===== src/rtl/stream_mux_pkg.sv =====
// Shared types and helpers for the round-robin / fixed-select stream multiplexer.
package stream_mux_pkg;

    typedef enum logic {
        IDLE   = 1'b0,
        LOCKED = 1'b1
    } state_e;

    localparam logic MODE_RR    = 1'b0;
    localparam logic MODE_FIXED = 1'b1;

    // Channel-index width; never narrower than one bit.
    function automatic int unsigned sel_width(input int unsigned channels);
        return (channels > 32'd2) ? 32'($clog2(channels)) : 32'd1;
    endfunction

endpackage


===== src/rtl/rr_arbiter.sv =====
// Combinational round-robin pick: first requester after last_grant, wrapping to the lowest index.
module rr_arbiter #(
    parameter  int unsigned CHANNELS = 3,
    localparam int unsigned SELW     = stream_mux_pkg::sel_width(CHANNELS)
) (
    input  logic [CHANNELS-1:0] req_i,
    input  logic [SELW-1:0]     last_grant_i,
    output logic [SELW-1:0]     grant_c,
    output logic                grant_valid_c
);

    logic            hi_found;
    logic            lo_found;
    logic [SELW-1:0] hi_idx;
    logic [SELW-1:0] lo_idx;

    // Lowest requester above last_grant wins; otherwise wrap to the lowest requester overall.
    always_comb begin
        hi_found = 1'b0;
        lo_found = 1'b0;
        hi_idx   = '0;
        lo_idx   = '0;
        for (int unsigned i = 0; i < CHANNELS; i++) begin
            if (req_i[i] && !hi_found && (SELW'(i) > last_grant_i)) begin
                hi_found = 1'b1;
                hi_idx   = SELW'(i);
            end
            if (req_i[i] && !lo_found) begin
                lo_found = 1'b1;
                lo_idx   = SELW'(i);
            end
        end
        grant_c       = hi_found ? hi_idx : lo_idx;
        grant_valid_c = |req_i;
    end

endmodule


===== src/rtl/stream_mux_rr.sv =====
// Packet-aware N:1 stream multiplexer with round-robin or fixed channel selection
// and a single registered output stage.
module stream_mux_rr
    import stream_mux_pkg::*;
#(
    parameter  int unsigned WIDTH    = 32,
    parameter  int unsigned CHANNELS = 3,
    localparam int unsigned SELW     = sel_width(CHANNELS)
) (
    input  logic                      CLK,
    input  logic                      RESET,
    input  logic                      MODE,
    input  logic [SELW-1:0]           SELECT,
    input  logic [CHANNELS-1:0]       IN_VALID,
    input  logic [CHANNELS*WIDTH-1:0] IN_DATA,
    input  logic [CHANNELS-1:0]       IN_LAST,
    output logic [CHANNELS-1:0]       IN_READY,
    output logic                      OUT_VALID,
    output logic [WIDTH-1:0]          OUT_DATA,
    output logic                      OUT_LAST,
    output logic [SELW-1:0]           OUT_CHANNEL,
    input  logic                      OUT_READY
);

    state_e           state_q, state_d;
    logic [SELW-1:0]  lock_ch_q, lock_ch_d;
    logic [SELW-1:0]  last_grant_q, last_grant_d;
    logic             out_valid_q, out_valid_d;
    logic [WIDTH-1:0] out_data_q, out_data_d;
    logic             out_last_q, out_last_d;
    logic [SELW-1:0]  out_ch_q, out_ch_d;

    logic [SELW-1:0]  rr_grant;
    logic             rr_valid;
    logic [SELW-1:0]  grant;
    logic             grant_valid;
    logic             sel_valid;
    logic             sel_last;
    logic [WIDTH-1:0] sel_data;
    logic             adv;
    logic             accept;

    rr_arbiter #(
        .CHANNELS (CHANNELS)
    ) u_rr_arbiter (
        .req_i         (IN_VALID),
        .last_grant_i  (last_grant_q),
        .grant_c       (rr_grant),
        .grant_valid_c (rr_valid)
    );

    // Grant selection and source mux; an out-of-range index matches no channel.
    always_comb begin
        grant     = rr_grant;
        sel_valid = 1'b0;
        sel_last  = 1'b0;
        sel_data  = '0;
        IN_READY  = '0;

        if (state_q == LOCKED) begin
            grant = lock_ch_q;
        end else if (MODE == MODE_FIXED) begin
            grant = SELECT;
        end

        for (int unsigned i = 0; i < CHANNELS; i++) begin
            if (grant == SELW'(i)) begin
                sel_valid = IN_VALID[i];
                sel_last  = IN_LAST[i];
                sel_data  = IN_DATA[i*WIDTH +: WIDTH];
            end
        end

        grant_valid = ((state_q == IDLE) && (MODE == MODE_RR)) ? rr_valid : sel_valid;
        adv         = !out_valid_q || OUT_READY;
        accept      = grant_valid && adv && !RESET;

        for (int unsigned i = 0; i < CHANNELS; i++) begin
            IN_READY[i] = accept && (grant == SELW'(i));
        end
    end

    // Next-state: packet lock FSM, fairness pointer and output register load.
    always_comb begin
        state_d      = state_q;
        lock_ch_d    = lock_ch_q;
        last_grant_d = last_grant_q;
        out_valid_d  = out_valid_q;
        out_data_d   = out_data_q;
        out_last_d   = out_last_q;
        out_ch_d     = out_ch_q;

        if (accept) begin
            if (sel_last) begin
                state_d      = IDLE;
                last_grant_d = grant;
            end else if (state_q == IDLE) begin
                state_d   = LOCKED;
                lock_ch_d = grant;
            end
        end

        if (adv) begin
            out_valid_d = accept;
            if (accept) begin
                out_data_d = sel_data;
                out_last_d = sel_last;
                out_ch_d   = grant;
            end
        end
    end

    always_ff @(posedge CLK) begin
        if (RESET) begin
            state_q      <= IDLE;
            lock_ch_q    <= '0;
            last_grant_q <= SELW'(CHANNELS - 1);
            out_valid_q  <= 1'b0;
            out_data_q   <= '0;
            out_last_q   <= 1'b0;
            out_ch_q     <= '0;
        end else begin
            state_q      <= state_d;
            lock_ch_q    <= lock_ch_d;
            last_grant_q <= last_grant_d;
            out_valid_q  <= out_valid_d;
            out_data_q   <= out_data_d;
            out_last_q   <= out_last_d;
            out_ch_q     <= out_ch_d;
        end
    end

    assign OUT_VALID   = out_valid_q;
    assign OUT_DATA    = out_data_q;
    assign OUT_LAST    = out_last_q;
    assign OUT_CHANNEL = out_ch_q;

endmodule


===== config.mk =====
export PLATFORM = ihp-sg13g2
export DESIGN_NAME = stream_mux_rr
export DESIGN_NICKNAME = d
export VERILOG_FILES = /design/src/rtl/stream_mux_pkg.sv /design/src/rtl/rr_arbiter.sv /design/src/rtl/stream_mux_rr.sv
export SDC_FILE = /design/constraint.sdc
export NUM_CORES = 1
export LEC_CHECK = 0
export BUFFER_PORTS_ARGS = -buffer_cell sg13g2_buf_4
export CELL_PAD_IN_SITES_DETAIL_PLACEMENT = 1
export CELL_PAD_IN_SITES_GLOBAL_PLACEMENT = 1
export CORE_UTILIZATION = 32
export CTS_CLUSTER_SIZE = 8
export DETAILED_ROUTE_END_ITERATION = 12
export GPL_TIMING_DRIVEN = 0
export PLACE_DENSITY = 0.81
export SLEW_MARGIN = 5
export SYNTH_ARGS = -nofsm -noshare
export SYNTH_HDL_FRONTEND = slang
export SYNTH_SLANG_ARGS = --single-unit

===== constraint.sdc =====
create_clock -name CLK -period 1.4 [get_ports CLK]
set_clock_uncertainty 0.2 [all_clocks]
set_input_delay 0.07 -clock CLK [delete_from_list [all_inputs] [get_ports CLK]]
set_output_delay 0.07 -clock CLK [all_outputs]
set_load 0.005 [all_outputs]

==> results of run 1 <==
state kept, by name (all words and copies together), names as in the netlist:
name / flops
lock_ch_q: 2
state_q: 1
OUT_VALID: 1
OUT_CHANNEL: 2
last_grant_q: 2
OUT_DATA: 32
OUT_LAST: 1
cell type report:
cell class | count | area (sq um)
multi-input combinational | 195 | 2480
timing repair buffer | 291 | 4460
buffer | 22 | 406
inverter | 6 | 34.5
clock buffer | 9 | 131
clock inverter | 7 | 38.1
sequential | 41 | 2010
tie | 41 | 298
fill | 828 | 4080
through the flow:
step / utilization, % / setup TNS (ns) / hold WS (ns) / total power, uW / area, sq um
finish: 70.7 / -17.27 / 0.00643 / 4170 / 9860
global route: 70.7 / -21.00 / 0.000860 / 4340 / 9860
CTS: 67.3 / -10.86 / 0.00236 / 3890 / 9380
detailed placement: 51.2 / -27.08 / 0.0959 / 2930 / 7150
global placement: 50.1 / -19.63 / 0.0877 / 2860 / 6990
floorplan: - / -3.38 / 0.0300 / 2380 / 4890
worst min-delay path, cell delays in order:
cell and delay (ns):
buf_4 0.06, mux2_1 0.09, a221oi_1 0.08, nor3_1 0.07
cells in the final DEF, fill, tap and decap left out, types with 5 or more instances in the layout:
cell	Yosys	routed
buf_4	8	157
nand2b_1	9	8
a21oi_2	1	6
dfrbpq_1	41	38
buf_8	0	16
buf_1	13	43
nor2_2	0	5
nor3_1	35	20
nor2b_1	41	38
tiehi	1	41
nor3_2	0	15
mux2_1	37	37
buf_2	2	11
o21ai_1	6	6
dlygate4sd3_1	0	82
buf_16	0	13
inv_1	6	12
a221oi_1	33	33
cell families after synthesis:
group	count (synthesis)
flops	41
buf+inv	29
simple gates	108
mux	37
compound gates	50
other cells	1
per-layer routing:
layer / share of wire [%] / wire length, microns / global-route usage, %
Metal5: 0 / 0 / 0
Metal4: 6.1 / 1350 / 0.841
Metal3: 36 / 7960 / 14.5
Metal2: 58 / 12800 / 31.8
final timing paths:
check | start | endpoint | slack [ns] | cells past startpoint
max | last_grant_q[1]$_SDFFE_PP1P_ | IN_READY[1] | -0.48 | 11
max reg2reg | last_grant_q[1]$_SDFFE_PP1P_ | OUT_DATA[23]$_SDFFE_PP0P_ | -0.47 | 12
min | IN_DATA[30] | OUT_DATA[30]$_SDFFE_PP0P_ | 0.006 | 4
min reg2reg | OUT_DATA[16]$_SDFFE_PP0P_ | OUT_DATA[16]$_SDFFE_PP0P_ | 0.11 | 2
report_power, final:
group / internal [uW] / switching, uW
registers: 1780 / 65.6
logic: 1080 / 687
clock network: 252 / 306
total: 3120 / 1060
Yosys cell counts (all sizes together) (3+ instances only):
cell	n	area [sq um]
o21ai	6	54.4
a21oi	8	78.0
nand2	3	21.8
mux2	37	671
buf	23	229
or2	3	27.2
inv	6	32.7
nand3	3	27.2
a221oi	33	479
dfrbpq	41	2010
nor2	8	58.1
nor2b	41	372
nor3	35	318
nand2b	9	81.6
what timing repair did:
action	CTS	global route
hold buffers	82	0
pin swaps	34	19
setup buffers	35	16
resized for setup	81	40
endpoints found under the hold margin	36	0
gates cloned	0	0
endpoints found under the setup margin	44	44
==> summary.md, run 1 <==
| Metric | Value |
|---|---|
| Run status | finished with violations |
| Failing checks | negative setup slack |
| Post-Layout Cell Count | 612 |
| Crit path kind | register to primary output |
| DR iter-0 viols | 323 |
| Tapcell count | 0 |
| WP buf/inv | 5 |
| Final Cycle Share | 135% |
| Tot GR Track Use | 11.2% |
| Post-Syn Area per Cell | 17.2 sq um |
| Max Clk Rate | 0.531 GHz |
| Area grow syn2layout | 115% |
| Clock latency on the worst-skew pair | 0.23 ns |
| Power density over the cells | 423 mW/mm^2 |
| Starting density of the core | 32.9% |
| Arrival time at the worst endpoint | 1.61 ns |
| Pleak | 0.305 uW |
| First-pass GRT wire length | 29,000 microns |
| Crit path max fanout | 4 |
| Clock tree from TritonCTS | done |
| Post-synthesis compound-gate area fraction | 14.1% |
| Post-DP HPWL | 12,300 microns |
| Max stage delay on crit path | 0.22 ns |
| HP Class | input port to register |
| Largest net degree at the start of global routing | 9 |
| Post-route setup slack | -0.484 ns |
| Post-synthesis xor/xnor area fraction | 0% |
| Worst IR Drop VDD | 11.6 mV |
| Clk sink count | 41 |
| CTS clk-pin slew, worst paths | 0.05 ns |
| Core Rows | 31 |
| Max cap viols | 0 |
| Share of layout cells above drive strength 1 | 38.4% |
| Synth Cell Area | 0.00458 sq mm |
| Most used cell along the critical path | buf_8 |
| Synth unique cells | 24 |
| Flops & latches, synth | 41 |
| Vias in the first global route | 3,557 |
| Die area | 0.0239 sq mm |
| Routed Wire Length | 22,100 microns |
| Port-buffer cells | 145 |
| Dpl cells | 472 |
| Total number of vias | 3,549 |
| Worst slew margin | 90.3% |
| DR pass1 iterations | 4 |
| Wire length per cell | 36.1 microns |
| RSZ-0062 raised after global routing | true |
| Least-Margin Pin Slew | 0.243 ns |
| Synth warn | 1 |
| Fin. max-slew vios | 0 |
| Antenna-violating nets left | 0 |
| Final-stage net count | 715 |
| Final Hold Viols | 0 |
| Ordered list of cells on the worst path | nor2_2 > nand3_1 > a21o_1 > nor4_2 > o21ai_1 > buf_4 > buf_8 > buf_16 > nand2b_2 > inv_2 > buf_8 |
| Min Clock Period, post-route | 1.88 ns |
| Ys flop type | dfrbpq_1 |
| Worst-case clock buffer depth | 2 |
| Multiplexer share of the synthesized area | 14.6% |
| Endpoint class of the critical path | primary output |
| Die height | 155 microns |
| Die X | 155 microns |
| TritonCTS buffer count | 9 |
| CP Launch Type | register |
| CP delay by family, top | simple AND/OR/NAND/NOR gates |
| Vias per cell | 5.80 |
| Setup-failing EPs final | 44 |
| Final routed DRC violation total | 0 |
| Total grt overflow | 0 |
| Simple-gate share of the synthesized area | 21.6% |
| Initial antenna violation count | 0 |
| Slowest-stage cell, CP | nor4_2 |
| IO Pins | 147 |
| Sequential-to-total area share from yosys stat | 43.8% |
| Core area | 0.0139 sq mm |
| Gate Count Post-Synth | 266 |
| GP Congestion | 0.560 |
| Max H-tree Level | 3 |
| Worst Path Required | 1.13 ns |
| Max-fanout violation count | 0 |
| Number of antenna diodes | 0 |
| Combinational family with the most area after synthesis | simple AND/OR/NAND/NOR gates |
| Post-Place Worst Slack | -0.860 ns |
| CTS Root Cell | buf_4 |
No activity file was read; power rests on OpenSTA's default activity.
==> run 2: changes to the inputs <==
Settings changed: CELL_PAD_IN_SITES_DETAIL_PLACEMENT 1 to not set, CELL_PAD_IN_SITES_GLOBAL_PLACEMENT 1 to not set, CORE_UTILIZATION 32 to 43, PLACE_DENSITY 0.81 to 0.82.
==> run 2 against run 1 <==
Compared with the run above:
- synthesized cell count stayed put
- the run now fails in 5_1_grt
- area after synthesis stayed put
==> summary.md, run 2 <==
| Metric | Value |
|---|---|
| Run status | stopped before the end |
| Halt point of the flow | 5_1_grt |
| Stop Error | [ERROR DPL-0033] detailed placement checks failed during check placement. |
| Port-buffer cells | 145 |
| Die X | 138 microns |
| Yosys top cell by area | dfrbpq_1 |
| Largest cells by area after synthesis | dfrbpq_1 (44%), mux2_1 (15%), a221oi_1 (10%) |
| Sequential-to-total area share from yosys stat | 43.8% |
| Synth unique cells | 24 |
| CTS Root Cell | buf_4 |
| Dpl cells | 472 |
| Post-Place Worst Slack | -0.740 ns |
| Gate Count Post-Synth | 266 |
| Worst-case clock buffer depth | 2 |
| TritonCTS buffer count | 9 |
| Synth warn | 1 |
| Post-GRT worst EP | IN_READY[0] |
| Synth Cell Area | 0.00458 sq mm |
| Flops & latches, synth | 41 |
| Die height | 138 microns |
| Initial antenna violation count | 0 |
| Core Rows | 26 |
| IO Pins | 147 |
| Worst EP kind | output port |
| Most frequent cells after synthesis | dfrbpq_1 (41), nor2b_1 (41), mux2_1 (37) |
| GP Congestion | 0.597 |
| Ys flop type | dfrbpq_1 |
| Post-Syn Area per Cell | 17.2 sq um |
| Clk sink count | 41 |
| Post-DP HPWL | 11,800 microns |
| Starting density of the core | 45.4% |
| Max H-tree Level | 3 |
| Synth top area share | 43.8% |
| Largest net degree at the start of global routing | 9 |
run 2: cell counts after synthesis:
No cell type changed its count.
run 2: cell families after synthesis:
| group | Yosys count | synth area share, % |
|---|---|---|
| simple gates | 108 | 21.6 |
| compound gates | 50 | 14.1 |
| flops | 41 | 43.8 |
| mux | 37 | 14.6 |
| buf+inv | 29 | 5.70 |
| other cells | 1 | 0.158 |
run 2: what timing repair did:
item,in CTS
hold buffers,96
setup endpoints to repair,44
setup buffers,24
pin swaps,25
endpoints found under the hold margin,37
resized for setup,79
run 2: per-stage QoR:
step | TNS [ns] | cell area, sq um
after CTS | -11.29 | 9500
after detailed placement | -24.25 | 7150
after global placement | -15.12 | 6990
after floorplan | -3.38 | 4890
==> run 3: changes to the inputs <==
Settings changed: CORE_UTILIZATION 43 to 40, CTS_CLUSTER_SIZE 8 to not set, PLACE_DENSITY 0.82 to not set, PLACE_DENSITY_LB_ADDON set to 0.15.
Clock period 1.4 ns to 1.82 ns, I/O delays scaled along.
==> run 3 against run 2 <==
Compared with the run above:
- the flow now finishes, with violations (negative setup slack)
==> summary.md, run 3 (synthesized netlist as in run 1, its figures left out) <==
| Metric | Value |
|---|---|
| Core area | 0.0109 sq mm |
| TritonCTS buffer count | 9 |
| DR pass1 iterations | 4 |
| Endpoint class of the critical path | primary output |
| Final Cycle Share | 100% |
| Run status | finished with violations |
| Total number of vias | 3,092 |
| Die height | 142 microns |
| Pleak | 0.223 uW |
| Post-Place Worst Slack | -0.389 ns |
| DR iter-0 viols | 227 |
| HP Class | input port to register |
| Min Clock Period, post-route | 1.83 ns |
| Port-buffer cells | 145 |
| CP Launch Type | register |
| Wire length per cell | 29.2 microns |
| Clock tree from TritonCTS | done |
| Number of antenna diodes | 0 |
| Vias in the first global route | 3,235 |
| Combinational share of power | 39.0% |
| Die X | 142 microns |
| Least-Margin Pin Slew | 0.268 ns |
| Max cap viols | 0 |
| Ordered list of cells on the worst path | nand2b_2 > nand3_1 > a21o_1 > nor4_2 > o21ai_1 > buf_4 > buf_8 > buf_16 > nand2b_2 > inv_2 > buf_8 |
| Switch share | 23.3% |
| Clock latency on the worst-skew pair | 0.22 ns |
| Crit path kind | register to primary output |
| Final Hold Viols | 0 |
| Routed Wire Length | 16,500 microns |
| Final routed DRC violation total | 0 |
| R2r setup slk | 0.02 ns |
| Number of flip-flops in the largest register | 32 |
| CTS Root Cell | buf_4 |
| Clk sink count | 41 |
| Largest net degree at the start of global routing | 9 |
| Worst-case clock buffer depth | 2 |
| First-pass GRT wire length | 22,800 microns |
| Max Clk Rate | 0.547 GHz |
| Worst IR Drop VDD | 3.96 mV |
| Clock share of power | 13.7% |
| Power density over the cells | 330 mW/mm^2 |
| Post-route cell area | 0.00909 sq mm |
| Post-Layout Cell Count | 565 |
| RSZ-0062 raised after global routing | true |
| Max stage delay on crit path | 0.21 ns |
| Int Pwr | 2300 uW |
| Setup-failing EPs final | 1 |
| Fin. max-slew vios | 0 |
| Final-stage net count | 668 |
| Arrival time at the worst endpoint | 1.54 ns |
| Vias per cell | 5.47 |
| Crit path max fanout | 4 |
| Commonest non-fill, non-tap cell in the layout | buf_4 |
| Failing checks | negative setup slack |
| Total grt overflow | 0 |
| Sw power | 700 uW |
| Dpl cells | 472 |
| Seq pwr share | 47.3% |
| Die area | 0.0202 sq mm |
| Max-fanout violation count | 0 |
| Post-DP HPWL | 11,300 microns |
| Core Rows | 27 |
| Initial antenna violation count | 0 |
| Worst Path Required | 1.53 ns |
| CTS clk-pin slew, worst paths | 0.05 ns |
| IO Pins | 147 |
| DP Area | 0.00713 sq mm |
| Slowest-stage cell, CP | dfrbpq_2 |
| Worst slew margin | 89.3% |
| GP Congestion | 0.557 |
| Share of layout cells above drive strength 1 | 38.1% |
| Area grow syn2layout | 98.3% |
| Final Core Density | 83.6% |
| Antenna-violating nets left | 0 |
| Tot GR Track Use | 10.3% |
| Most frequent cells in the layout | buf_4 (159), dlygate4sd3_1 (57), tiehi (41) |
| Starting density of the core | 42.2% |
| Max H-tree Level | 3 |
| Post-route setup slack | -0.00796 ns |
| Tapcell count | 0 |
-- run 3: layout make-up --
type	count	area (sq um)
repair buffers	243	3780
multi-input cells	195	2410
flip-flops and latches	41	2010
fillers	373	1780
plain buffers	23	392
tie cells	41	298
clock buffers	9	131
clock inverters	7	38.1
inverters	6	34.5
-- run 3: what timing repair did --
item	in CTS	in global routing
pin swaps	7	21
hold buffers	54	3
endpoints found under the hold margin	34	2
gates resized for setup	29	70
setup buffers	11	9
setup endpoints to repair	38	33
-- run 3: routing by layer --
layer	vias up	part of all wire [%]	track usage, %	routed length (microns)
Metal1	1573	-	-	-
Metal2	1424	55	27.3	9120
Metal3	95	40	15.0	6580
Metal4	0	4.6	0.461	765
Metal5	-	0	0	0
-- run 3: power by group through the flow --
stage | logic (uW) | clock network [uW] | registers (uW)
floorplan | 411 | 0 | 1420
global placement | 762 | 0 | 1420
detailed placement | 808 | 0 | 1430
CTS | 934 | 420 | 1410
global route | 1250 | 455 | 1430
finish | 1170 | 412 | 1420
-- run 3: path summary, 6_finish.rpt --
| path | endpoint | from | depth (start not counted) |
|---|---|---|---|
| setup / recovery | IN_READY[1] | last_grant_q[0]$_SDFFE_PP0P_ | 11 |
| hold reg to reg | OUT_DATA[27]$_SDFFE_PP0P_ | OUT_DATA[27]$_SDFFE_PP0P_ | 2 |
| hold / removal | OUT_DATA[28]$_SDFFE_PP0P_ | IN_DATA[28] | 4 |
| setup reg to reg | OUT_DATA[9]$_SDFFE_PP0P_ | last_grant_q[0]$_SDFFE_PP0P_ | 11 |
-- run 3: metrics by stage --
step           setup TNS [ns]  hold WS (ns)  power (uW)
6_report             -0.00796        0.0132        3000
2_1_floorplan               0        0.0510        1830
4_1_cts               -0.0115     0.0000304        2770
3_3_place_gp           -0.457        0.0886        2180
5_1_grt                -0.745        0.0154        3130
3_5_place_dp            -7.53        0.0937        2240
-- run 3: critical path, delay by kind of cell, from the launching register on --
family          cells  cell delay, ns
simple gates        4            0.50
buf+inv             5            0.36
compound gates      2            0.26
flops               1            0.21
==> run 4: changes to the inputs <==
Settings changed: TNS_END_PERCENT set to 10.
==> run 4 against run 3 <==
Compared with the run above:
- the flow now finishes without violations
- via count down 2.4%
- first-iteration DRC count decreased by 22%
- critical path depth stayed put
- wire length is 7.2% lower
- sequential power barely moved
- clock-buffer cell count unchanged
- cell count shrank 1.4%
- global-route usage barely moved
- hold slack got worse by 0.0071 ns
==> summary.md, run 4 (synthesized netlist as in run 1, its figures left out) <==
| Metric | Value |
|---|---|
| Run status | completed |
| Worst slew margin | 91.9% |
| Clock tree from TritonCTS | done |
| Core area | 0.0109 sq mm |
| CP Launch Type | register |
| Sw power | 657 uW |
| Die area | 0.0202 sq mm |
| Post-Layout Cell Count | 557 |
| DR iter-0 viols | 177 |
| Antenna-violating nets left | 0 |
| Pleak | 0.233 uW |
| Initial antenna violation count | 0 |
| Max-fanout violation count | 0 |
| Routed Wire Length | 15,300 microns |
| Total grt overflow | 0 |
| Final Cycle Share | 100% |
| Slowest-stage cell, CP | dfrbpq_2 |
| Power density over the cells | 330 mW/mm^2 |
| Number of antenna diodes | 0 |
| Crit path max fanout | 4 |
| Least-Margin Pin Slew | 0.202 ns |
| Crit path kind | register to primary output |
| Commonest non-fill, non-tap cell in the layout | buf_4 |
| Fin. max-slew vios | 0 |
| Post-Place Worst Slack | -0.389 ns |
| Hold path depth | 4 |
| Final-stage net count | 660 |
| Wire length per cell | 27.4 microns |
| Tapcell count | 0 |
| Total number of vias | 3,017 |
| Most frequent cells in the layout | buf_4 (171), dlygate4sd3_1 (55), tiehi (41) |
| Number of flip-flops in the largest register | 32 |
| Worst Path Required | 1.53 ns |
| Max cap viols | 0 |
| Combinational share of power | 35.6% |
| CTS Root Cell | buf_4 |
| Clock latency on the worst-skew pair | 0.23 ns |
| Worst IR Drop VDD | 3.71 mV |
| Routed Metal3 length | 6340 microns |
| Clock share of power | 14.5% |
| Switch share | 23.2% |
| Largest net degree at the start of global routing | 9 |
| Final routed DRC violation total | 0 |
| Endpoint class of the critical path | primary output |
| Max H-tree Level | 3 |
| Die height | 142 microns |
| Worst-case clock buffer depth | 2 |
| Post-DP HPWL | 11,300 microns |
| Int Pwr | 2180 uW |
| Routed length on Metal4 | 577 microns |
| Max stage delay on crit path | 0.21 ns |
| First-pass GRT wire length | 22,800 microns |
| GP Congestion | 0.557 |
| Post-route setup slack | 0.000146 ns |
| Clk sink count | 41 |
| Die X | 142 microns |
| DR pass1 iterations | 4 |
| Dpl cells | 472 |
| R2r setup slk | 0.03 ns |
| TritonCTS buffer count | 9 |
| Setup-failing EPs final | 0 |
| Layout fillers | 445 |
| Min Clock Period, post-route | 1.82 ns |
| Area grow syn2layout | 87.5% |
| Reg2reg path depth | 9 |
| Ordered list of cells on the worst path | nand2b_2 > nand3_1 > a21o_1 > nor4_2 > o21ai_1 > buf_4 > buf_8 > buf_16 > nand2b_2 > inv_2 > buf_8 |
| Share of layout cells above drive strength 1 | 36.4% |
| Max Clk Rate | 0.549 GHz |
| Tot GR Track Use | 10.3% |
| Vias per cell | 5.42 |
| Final Hold Viols | 0 |
| Metal2 Routed Length | 8350 microns |
| Vias in the first global route | 3,229 |
| DP Area | 0.00713 sq mm |
| HP Class | input port to register |
| Post-route cell area | 0.00860 sq mm |
| Seq pwr share | 49.9% |
| Port-buffer cells | 145 |
| Arrival time at the worst endpoint | 1.53 ns |
| CTS clk-pin slew, worst paths | 0.05 ns |
| IO Pins | 147 |
| RSZ-0062 raised after global routing | true |
| Core Rows | 27 |
| Starting density of the core | 42.2% |
-- run 4: changes by cell type in the layout (fill, tap and decap cells not counted), moves of 3 or more --
cell,before,now
buf_16,12,2
buf_4,159,171
buf_8,10,5
nor2b_1,36,39
nor2b_2,5,2
nor3_1,27,31
nor3_2,8,4
-- run 4: layer usage --
metal	share of wire, %	track usage (%)	vias up
Metal1	-	-	1554
Metal2	55	27.3	1371
Metal3	42	15.0	90
Metal4	3.8	0.461	2
Metal5	0.046	0	-
-- run 4: path summary, 6_finish.rpt --
kind	to	start
setup / recovery	IN_READY[1]	last_grant_q[0]$_SDFFE_PP0P_
hold / removal	OUT_DATA[28]$_SDFFE_PP0P_	IN_DATA[28]
setup reg to reg	OUT_DATA[20]$_SDFFE_PP0P_	state_q$_SDFFE_PP0P_
hold reg to reg	OUT_DATA[30]$_SDFFE_PP0P_	OUT_DATA[30]$_SDFFE_PP0P_
-- run 4: stage by stage --
step	total power, uW	util, %	hold WS (ns)	setup TNS [ns]
floorplan	1830	-	0.0510	0
global placement	2180	64.2	0.0886	-0.457
detailed placement	2240	65.6	0.0937	-7.53
CTS	2770	77.1	0.0000301	-0.00927
global route	2970	79.1	0.00470	-0.897
finish	2840	79.1	0.00611	0
-- run 4: layout make-up --
cell class | count | area (sq um) | share of cell area [%]
Timing Repair Buffer | 235 | 3450 | 40.2
Multi-Input combinational cell | 195 | 2370 | 27.5
Clock buffer | 9 | 131 | 1.52
Clock inverter | 7 | 38.1 | 0.443
Sequential cell | 41 | 2010 | 23.4
Buffer | 23 | 263 | 3.06
Tie cell | 41 | 298 | 3.46
Inverter | 6 | 34.5 | 0.401
-- run 4: worst max-delay path, delay by kind of cell, from the launching register on --
family	cells	cell delay, ns
AOI/OAI and AO/OA	2	0.26
buffers and inverters	5	0.36
DFF	1	0.21
and+or+nand+nor	4	0.49
-- run 4: power groups by stage --
stage	Clock, uW	Combinational (uW)	Sequential [uW]
after floorplan	0	411	1420
after global placement	0	762	1420
after detailed placement	0	808	1430
after CTS	420	939	1410
after global routing	457	1090	1420
final	413	1010	1410
-- run 4: what timing repair did --
item / in CTS / in global routing
hold buffers: 54 / 1
setup buffers: 11 / 3
gates resized for setup: 31 / 29
setup endpoints to repair: 38 / 33
endpoints found under the hold margin: 34 / 1
gates cloned: 0 / 0
pin swaps: 7 / 12
